==> config.mk <==
export PLATFORM = asap7
export DESIGN_NAME = id_stage_pipe
export DESIGN_NICKNAME = d
export VERILOG_FILES = /design/src/rtl/id_stage_pipe_pkg.sv /design/src/rtl/id_stage_pipe_hazard_unit.sv /design/src/rtl/id_stage_pipe.sv
export SDC_FILE = /design/constraint.sdc
export NUM_CORES = 2
export LEC_CHECK = 0
export BUFFER_PORTS_ARGS = -buffer_cell BUFx2_ASAP7_75t_R
export CORE_MARGIN = 0.75
export CORE_UTILIZATION = 50
export CORNER = TC
export CTS_CLUSTER_SIZE = 20
export DETAILED_ROUTE_END_ITERATION = 8
export GPL_TIMING_DRIVEN = 0
export PLACE_DENSITY = 0.8
export SYNTH_ARGS = -nofsm -noshare
export SYNTH_HDL_FRONTEND = slang
export SYNTH_SLANG_ARGS = --single-unit
==> constraint.sdc <==
# times in ps, capacitances in fF
create_clock -name clk -period 1660 [get_ports clk]
set_clock_uncertainty 20 [all_clocks]
set_input_delay 332 -clock clk [delete_from_list [all_inputs] [get_ports clk]]
set_output_delay 332 -clock clk [all_outputs]
set_load 1 [all_outputs]
==> src/rtl/id_stage_pipe_pkg.sv <==
// id_stage_pipe_pkg
// Purpose: shared definitions for the ID stage. Contains the default datapath
//          width, opcode and funct codes, ALU control encodings, branch-condition
//          and forward-select encodings, the decoded control bundle with its NOP
//          value, and the control decoder function.
// Ports:   none (package).
// Config:  nothing in this file depends on ID_PERF_CNT_EN.
package id_stage_pipe_pkg;

  localparam int WIDTH_DEF = 32;

  localparam logic [5:0] OP_RTYPE = 6'h00;
  localparam logic [5:0] OP_J     = 6'h02;
  localparam logic [5:0] OP_BEQ   = 6'h04;
  localparam logic [5:0] OP_BNE   = 6'h05;
  localparam logic [5:0] OP_ADDI  = 6'h08;
  localparam logic [5:0] OP_LW    = 6'h23;
  localparam logic [5:0] OP_SW    = 6'h2B;

  localparam logic [5:0] FN_ADD = 6'h20;
  localparam logic [5:0] FN_SUB = 6'h22;
  localparam logic [5:0] FN_AND = 6'h24;
  localparam logic [5:0] FN_OR  = 6'h25;
  localparam logic [5:0] FN_SLT = 6'h2A;

  localparam logic [3:0] ALU_AND = 4'b0000;
  localparam logic [3:0] ALU_OR  = 4'b0001;
  localparam logic [3:0] ALU_ADD = 4'b0010;
  localparam logic [3:0] ALU_SUB = 4'b0110;
  localparam logic [3:0] ALU_SLT = 4'b0111;

  typedef enum logic {BR_EQ = 1'b0, BR_NE = 1'b1} brcond_e;

  typedef enum logic [1:0] {FWD_RF = 2'd0, FWD_WB = 2'd1, FWD_MEM = 2'd2} fwd_e;

  typedef struct packed {
    logic       regwrite;
    logic       memtoreg;
    logic       memwrite;
    logic       alusrc;
    logic       regdst;
    logic       branch;
    logic       jump;
    brcond_e    brcond;
    logic       use_rs;
    logic       use_rt;
    logic [3:0] alucontrol;
  } ctrl_t;

  localparam ctrl_t CTRL_NOP = '0;

  function automatic ctrl_t decode_ctrl(input logic [5:0] op, input logic [5:0] funct);
    ctrl_t c;
    c = CTRL_NOP;
    case (op)
      OP_RTYPE: begin
        c.regwrite = 1'b1;
        c.regdst   = 1'b1;
        c.use_rs   = 1'b1;
        c.use_rt   = 1'b1;
        case (funct)
          FN_ADD:  c.alucontrol = ALU_ADD;
          FN_SUB:  c.alucontrol = ALU_SUB;
          FN_AND:  c.alucontrol = ALU_AND;
          FN_OR:   c.alucontrol = ALU_OR;
          FN_SLT:  c.alucontrol = ALU_SLT;
          default: c.alucontrol = ALU_AND;
        endcase
      end
      OP_LW: begin
        c.regwrite   = 1'b1;
        c.memtoreg   = 1'b1;
        c.alusrc     = 1'b1;
        c.use_rs     = 1'b1;
        c.alucontrol = ALU_ADD;
      end
      OP_SW: begin
        c.memwrite   = 1'b1;
        c.alusrc     = 1'b1;
        c.use_rs     = 1'b1;
        c.use_rt     = 1'b1;
        c.alucontrol = ALU_ADD;
      end
      OP_ADDI: begin
        c.regwrite   = 1'b1;
        c.alusrc     = 1'b1;
        c.use_rs     = 1'b1;
        c.alucontrol = ALU_ADD;
      end
      OP_BEQ, OP_BNE: begin
        c.branch     = 1'b1;
        c.brcond     = (op == OP_BNE) ? BR_NE : BR_EQ;
        c.use_rs     = 1'b1;
        c.use_rt     = 1'b1;
        c.alucontrol = ALU_SUB;
      end
      OP_J: c.jump = 1'b1;
      default: c = CTRL_NOP;
    endcase
    return c;
  endfunction

endpackage

==> src/rtl/id_stage_pipe_hazard_unit.sv <==
// id_hazard_unit
// Purpose: combinational hazard detection and branch-operand forward selection
//          for the ID stage.
// Ports:
//   valid, use_rs, use_rt, branch     : decoded facts about the ID instruction
//   rs, rt                            : source register fields
//   regwrite_ex, memtoreg_ex, regaddr_ex    : EX-stage producer
//   regwrite_mem, memtoreg_mem, regaddr_mem : MEM-stage producer
//   regwrite_wb, regaddr_wb           : WB-stage producer
//   hazard                            : stall ID and insert a bubble into ID/EX
//   sel_a, sel_b                      : operand source for rs / rt
// Config:  nothing in this file depends on ID_PERF_CNT_EN.
module id_hazard_unit
  import id_stage_pipe_pkg::*;
#(
  parameter int RA_W = 5
) (
  input  logic            valid,
  input  logic            use_rs,
  input  logic            use_rt,
  input  logic            branch,
  input  logic [RA_W-1:0] rs,
  input  logic [RA_W-1:0] rt,
  input  logic            regwrite_ex,
  input  logic            memtoreg_ex,
  input  logic [RA_W-1:0] regaddr_ex,
  input  logic            regwrite_mem,
  input  logic            memtoreg_mem,
  input  logic [RA_W-1:0] regaddr_mem,
  input  logic            regwrite_wb,
  input  logic [RA_W-1:0] regaddr_wb,
  output logic            hazard,
  output fwd_e            sel_a,
  output fwd_e            sel_b
);

  logic live_a, live_b;
  logic ex_hit, mem_hit;

  // A source only matters when it is actually read and is not r0.
  assign live_a = valid & use_rs & (rs != '0);
  assign live_b = valid & use_rt & (rt != '0);

  assign ex_hit  = (live_a & (regaddr_ex == rs))  | (live_b & (regaddr_ex == rt));
  assign mem_hit = (live_a & (regaddr_mem == rs)) | (live_b & (regaddr_mem == rt));

  // A load in EX stalls everyone; branches resolve in ID and so also wait for
  // ALU results still in EX and for load data still in MEM.
  assign hazard = (memtoreg_ex & ex_hit)
                | (branch & regwrite_ex & ex_hit)
                | (branch & memtoreg_mem & mem_hit);

  function automatic fwd_e pick(input logic [RA_W-1:0] src,
                                input logic rw_mem, input logic m2r_mem,
                                input logic [RA_W-1:0] a_mem,
                                input logic rw_wb, input logic [RA_W-1:0] a_wb);
    if (src != '0 && rw_mem && !m2r_mem && a_mem == src) return FWD_MEM;
    if (src != '0 && rw_wb && a_wb == src)               return FWD_WB;
    return FWD_RF;
  endfunction

  always_comb begin
    sel_a = pick(rs, regwrite_mem, memtoreg_mem, regaddr_mem, regwrite_wb, regaddr_wb);
    sel_b = pick(rt, regwrite_mem, memtoreg_mem, regaddr_mem, regwrite_wb, regaddr_wb);
  end

endmodule

==> src/rtl/id_stage_pipe.sv <==
// id_stage_pipe
// Purpose: ID stage. Decodes the IF/ID instruction, reads the register file
//          (with WB bypass and MEM forwarding), resolves branches/jumps, detects
//          hazards, and owns the ID/EX pipeline register.
// Ports:
//   clk, rst (async, active-low)
//   instr_decode, pc_decode, valid_decode  : IF/ID contents
//   hold_ex                                : downstream stall, freezes ID/EX
//   *_ex / *_mem / *_wb inputs             : later-stage producers
//   stall_decode, flush_fetch, pc_target   : fetch control
//   valid_ex and *_ex_o                    : ID/EX register contents
//   stall_cnt, flush_cnt                   : only when ID_PERF_CNT_EN is defined
// Config:  `define ID_PERF_CNT_EN adds saturating stall/flush counters.
module id_stage_pipe
  import id_stage_pipe_pkg::*;
#(
  parameter int WIDTH    = WIDTH_DEF,
  parameter int RA_W     = 5,
  parameter int NUM_REGS = 32
) (
  input  logic             clk,
  input  logic             rst,
  input  logic [31:0]      instr_decode,
  input  logic [WIDTH-1:0] pc_decode,
  input  logic             valid_decode,
  input  logic             hold_ex,
  input  logic             regwrite_ex,
  input  logic             memtoreg_ex,
  input  logic [RA_W-1:0]  regaddr_ex,
  input  logic             regwrite_mem,
  input  logic             memtoreg_mem,
  input  logic [RA_W-1:0]  regaddr_mem,
  input  logic [WIDTH-1:0] aluout_mem,
  input  logic             regwrite_wb,
  input  logic [RA_W-1:0]  regaddr_wb,
  input  logic [WIDTH-1:0] result_wb,
  output logic             stall_decode,
  output logic             flush_fetch,
  output logic [WIDTH-1:0] pc_target,
  output logic             valid_ex,
  output logic             regwrite_ex_o,
  output logic             memtoreg_ex_o,
  output logic             memwrite_ex_o,
  output logic             alusrc_ex_o,
  output logic             regdst_ex_o,
  output logic [3:0]       alucontrol_ex_o,
  output logic [WIDTH-1:0] data1_ex_o,
  output logic [WIDTH-1:0] data2_ex_o,
  output logic [WIDTH-1:0] signext_ex_o,
  output logic [RA_W-1:0]  rs_ex_o,
  output logic [RA_W-1:0]  rt_ex_o,
  output logic [RA_W-1:0]  rd_ex_o
`ifdef ID_PERF_CNT_EN
  ,
  output logic [15:0]      stall_cnt,
  output logic [15:0]      flush_cnt
`endif
);

  ctrl_t            ctrl;
  logic [RA_W-1:0]  rs, rt, rd;
  logic [WIDTH-1:0] signext, br_target, j_target;
  logic [WIDTH-1:0] rf [NUM_REGS];
  logic [WIDTH-1:0] rf_a, rf_b, op_a, op_b;
  logic             rf_we, hazard, taken;
  fwd_e             sel_a, sel_b;

  assign ctrl    = decode_ctrl(instr_decode[31:26], instr_decode[5:0]);
  assign rs      = RA_W'(instr_decode[25:21]);
  assign rt      = RA_W'(instr_decode[20:16]);
  assign rd      = RA_W'(instr_decode[15:11]);
  assign signext = {{(WIDTH-16){instr_decode[15]}}, instr_decode[15:0]};

  function automatic logic in_range(input logic [RA_W-1:0] a);
    return ({1'b0, a} < (RA_W+1)'(NUM_REGS));
  endfunction

  // Register file: r0 and unimplemented addresses read zero and ignore writes.
  assign rf_we = regwrite_wb & (regaddr_wb != '0) & in_range(regaddr_wb);

  always_ff @(posedge clk or negedge rst) begin
    if (!rst) begin
      for (int i = 0; i < NUM_REGS; i++) rf[i] <= '0;
    end else if (rf_we) begin
      rf[regaddr_wb] <= result_wb;
    end
  end

  always_comb begin
    rf_a = '0;
    rf_b = '0;
    if (rs != '0 && in_range(rs)) rf_a = rf[rs];
    if (rt != '0 && in_range(rt)) rf_b = rf[rt];
  end

  id_hazard_unit #(.RA_W(RA_W)) u_hazard (
    .valid        (valid_decode),
    .use_rs       (ctrl.use_rs),
    .use_rt       (ctrl.use_rt),
    .branch       (ctrl.branch),
    .rs           (rs),
    .rt           (rt),
    .regwrite_ex  (regwrite_ex),
    .memtoreg_ex  (memtoreg_ex),
    .regaddr_ex   (regaddr_ex),
    .regwrite_mem (regwrite_mem),
    .memtoreg_mem (memtoreg_mem),
    .regaddr_mem  (regaddr_mem),
    .regwrite_wb  (regwrite_wb),
    .regaddr_wb   (regaddr_wb),
    .hazard       (hazard),
    .sel_a        (sel_a),
    .sel_b        (sel_b)
  );

  always_comb begin
    case (sel_a)
      FWD_MEM: op_a = aluout_mem;
      FWD_WB:  op_a = result_wb;
      default: op_a = rf_a;
    endcase
    case (sel_b)
      FWD_MEM: op_b = aluout_mem;
      FWD_WB:  op_b = result_wb;
      default: op_b = rf_b;
    endcase
  end

  assign taken     = ctrl.branch & ((ctrl.brcond == BR_NE) ? (op_a != op_b) : (op_a == op_b));
  assign br_target = pc_decode + (signext << 2);
  assign j_target  = {pc_decode[WIDTH-1:28], instr_decode[25:0], 2'b00};
  assign pc_target = ctrl.jump ? j_target : br_target;

  // hold_ex folds into stall so a branch that cannot advance never redirects;
  // it re-resolves once the hold drops.
  assign stall_decode = hazard | hold_ex;
  assign flush_fetch  = valid_decode & ~stall_decode & (ctrl.jump | taken);

  always_ff @(posedge clk or negedge rst) begin
    if (!rst) begin
      valid_ex        <= 1'b0;
      regwrite_ex_o   <= 1'b0;
      memtoreg_ex_o   <= 1'b0;
      memwrite_ex_o   <= 1'b0;
      alusrc_ex_o     <= 1'b0;
      regdst_ex_o     <= 1'b0;
      alucontrol_ex_o <= '0;
      data1_ex_o      <= '0;
      data2_ex_o      <= '0;
      signext_ex_o    <= '0;
      rs_ex_o         <= '0;
      rt_ex_o         <= '0;
      rd_ex_o         <= '0;
    end else if (!hold_ex) begin
      if (hazard || !valid_decode) begin
        valid_ex        <= 1'b0;
        regwrite_ex_o   <= 1'b0;
        memtoreg_ex_o   <= 1'b0;
        memwrite_ex_o   <= 1'b0;
        alusrc_ex_o     <= 1'b0;
        regdst_ex_o     <= 1'b0;
        alucontrol_ex_o <= '0;
        data1_ex_o      <= '0;
        data2_ex_o      <= '0;
        signext_ex_o    <= '0;
        rs_ex_o         <= '0;
        rt_ex_o         <= '0;
        rd_ex_o         <= '0;
      end else begin
        valid_ex        <= 1'b1;
        regwrite_ex_o   <= ctrl.regwrite;
        memtoreg_ex_o   <= ctrl.memtoreg;
        memwrite_ex_o   <= ctrl.memwrite;
        alusrc_ex_o     <= ctrl.alusrc;
        regdst_ex_o     <= ctrl.regdst;
        alucontrol_ex_o <= ctrl.alucontrol;
        data1_ex_o      <= op_a;
        data2_ex_o      <= op_b;
        signext_ex_o    <= signext;
        rs_ex_o         <= rs;
        rt_ex_o         <= rt;
        rd_ex_o         <= rd;
      end
    end
  end

`ifdef ID_PERF_CNT_EN
  always_ff @(posedge clk or negedge rst) begin
    if (!rst) begin
      stall_cnt <= '0;
      flush_cnt <= '0;
    end else begin
      if (hazard && stall_cnt != 16'hFFFF)      stall_cnt <= stall_cnt + 16'd1;
      if (flush_fetch && flush_cnt != 16'hFFFF) flush_cnt <= flush_cnt + 16'd1;
    end
  end
`endif

endmodule

==> qor.yml <==
clock_network:
  cts_made_buffers: 61
  cts_max_path_buffers: 3
  ctsHoldBuffers: 0
  cts_tree: "built"
  h-tree-depth: 2
  root_buffer: "BUFx16f"
  clock_sinks: 1091
  clkTransAtPathRegs_ps: 16
  post-cts-setup-buffers: 0
  cts.repair.resized: 0
  worstSkewPairLatency_ps: 112
sta:
  final_max_slew_viol_count: 0
  finalWorstSetupSlack_ps: 317
  fin_crit_ps: 1343
  maxSlewHeadroom: 0.194
  rsz0062_at_grt: "false"
  clock.fmax_mhz: 745
  finalHoldViolCount: 0
  worst_pin_slew_ps: 258
  holdWs_ps: 39.7
  finalCritPeriodShare: 0.809
  setup_viol: 0
yosys:
  synth_ff_type: "DFFASRHQNx1"
  yosys_warnings: 1
  async_flop_share: 1.00
  synth_commonest_cells: "1225 x AO21x1, 1091 x DFFASRHQNx1, 1059 x NOR2x1"
  synth.top_cell.area_share: 0.404
  synth.most_common_cell: "AO21x1"
  avgSynthCellArea_um2: 0.131
  synthDistinctLibCells: 49
  yosysTopAreaCell: "DFFASRHQNx1"
  synth_area_leaders: "DFFASRHQNx1 40%, AO21x1 10%, NOR2x1 9.1%, OA211x2 8.8%, NAND2x1 7.2%"
  ys_seq_area_frac: 0.404
  ys_seq_elements: 1091
  synth_area_um2: 1020
  netlist_instances: 7813
worst_hold_path:
  whs_endpoint: "data2_ex_o[22]"
  hp-class: "reg2reg"
  hold_path_depth: 1
  min-delay-start: "data2_ex_o[22]"
run:
  max_cap_violations: 0
global_routing:
  grt_pass1_vias: 80000
  grt_max_degree: 106
  grt_util_all_layers: 0.269
  overflow: 0
  grt_pass1_wl_um: 65600
finish:
  synthToLayoutAreaGrowth_pct: 11.2
  fillers: 10100
  multi_input_area_um2: 521
  drive_gt1_frac: 0.275
  final_util: 0.558
  fin_nets: 9420
  antenna_cells: 0
  regArea_um2: 414
floorplanning:
  dieWidth_um: 46.7
  rows: 167
  initial_core_util: 0.502
  io_pins: 307
  core-area_um2: 2040
  fp.dieH_um: 46.7
  die_area_um2: 2190
worst_setup_path:
  reg2reg_from: "rf[899]"
  endpoint_kind: "output port"
  crit_required_ps: 1308
  arrival_ps: 991
  critPathMaxFanout: 10
  critPathLaunch: "instr_decode[24]"
  path_class: "in2out"
  r2r_setup_slack_ps: 1254
  rr_endpoint: "data1_ex_o[3]"
  worstSetupStartpointType: "primary input"
  rr_worst_depth: 8
placed_design:
  place.gp.congestion: 0.897
  pre_cts_ws_ps: 383
  numPortBuffers: 288
  place_hpwl_um: 38200
routing:
  routedWlPerCell_um: 5.35
  drt_iter0_drc: 6085
  first_pass_iters: 7
  drc: 0
  drt-vias-per-instance: 10.7
  vias: 103000
  antenna_left: 0
  routed_wl_um: 51900
outcome:
  status: "completed"
power:
  report.power.total_mw: 2.76
  peakVddDrop_v: 0.00144
  p_leak_nw: 745
  powerDensity_nw_per_um2: 2430
cells in the final DEF, fill, tap and decap left out, types with 11 or more instances in the layout:
cell type	n
OR3x1	226
NOR2x1	1059
AO221x1	89
AND3x1	117
OR4x1	72
BUFx4f	12
AO33x2	19
OAI22x1	19
TIEHIx1	1091
XOR2x2	42
DFFASRHQNx1	1091
NAND2x1	838
OA211x2	770
XNOR2x2	69
OA21x2	213
AO22x1	11
INVx1	646
OAI21x1	11
AND2x2	172
AOI22x1	35
AO32x1	109
AOI221x1	17
MAJx2	15
OR2x2	27
AO222x2	21
BUFx24	69
BUFx3	79
AND4x1	25
AO21x1	1225
BUFx2	981
cell families (layout without fill, tap and decap cells):
logic type / count (synthesis) / in the layout / share of synthesized area
compound gates: 2596 / 2596 / 0.268
simple gates: 2557 / 2557 / 0.221
buf+inv: 1439 / 1812 / 0.0867
flops: 1091 / 1091 / 0.404
xor+xnor: 111 / 111 / 0.0174
fa+ha+maj: 17 / 17 / 0.00232
other cells: 2 / 1092 / 0.0000855
state kept, by name, summed over array words and instances (netlist names):
name	flops
memwrite_ex_o	1
valid_ex	1
rt_ex_o	5
data1_ex_o	32
regdst_ex_o	1
rf	992
rs_ex_o	5
alusrc_ex_o	1
regwrite_ex_o	1
alucontrol_ex_o	3
memtoreg_ex_o	1
data2_ex_o	32
signext_ex_o	16
per-stage QoR:
stage	TNS (ps)	instances	instance area (µm²)
6_report	0	9694	1140
2_1_floorplan	0	8903	1070
3_5_place_dp	0	9621	1110
5_1_grt	0	9694	1140
3_3_place_gp	-729074	9609	1100
4_1_cts	0	9694	1140
final cells by class:
cell class / count / area share
inverters: 650 / 0.0250
tie cells: 1092 / 0.0420
clock inverters: 5 / 0.000641
multi-input cells: 5281 / 0.458
plain buffers: 789 / 0.0530
repair buffers: 300 / 0.0232
clock buffers: 68 / 0.0239
well taps: 418 / 0.0107
flip-flops and latches: 1091 / 0.364
worst max-delay path, cell delays in order:
cell and delay, ps:
BUFx2 28, BUFx2 58, INVx1 82, BUFx2 78, BUFx2 68, OR4x1 62, AND3x1 36, OR3x1 46
XOR2x2 32, OR4x1 36, OR3x1 37, OA31x2 28, AO211x2 24, BUFx2 20
how the worst max path moves through the flow:
stage | to | slack (ps) | depth (start not counted)
after detailed placement | flush_fetch | 383 | 14
after global routing | flush_fetch | 364 | 14
after floorplan | flush_fetch | 556 | 13
after CTS | flush_fetch | 382 | 14
after global placement | rf[310] | -838 | 1
final | flush_fetch | 317 | 14
report_power, final:
group	internal, mW	switching, mW
Sequential	0.940	0.219
Clock	0.372	0.282
Combinational	0.459	0.491
Total	1.77	0.992
routing by layer:
| metal | up-vias | wire length (µm) | global-route usage |
|---|---|---|---|
| M1 | 28500 | - | - |
| M2 | 50200 | 10200 | 0.465 |
| M3 | 16800 | 18900 | 0.428 |
| M4 | 5567 | 13600 | 0.259 |
| M5 | 1938 | 6140 | 0.171 |
| M6 | 277 | 2730 | 0.0567 |
| M7 | - | 324 | 0.00816 |
Power figures use the tool's default switching activity.
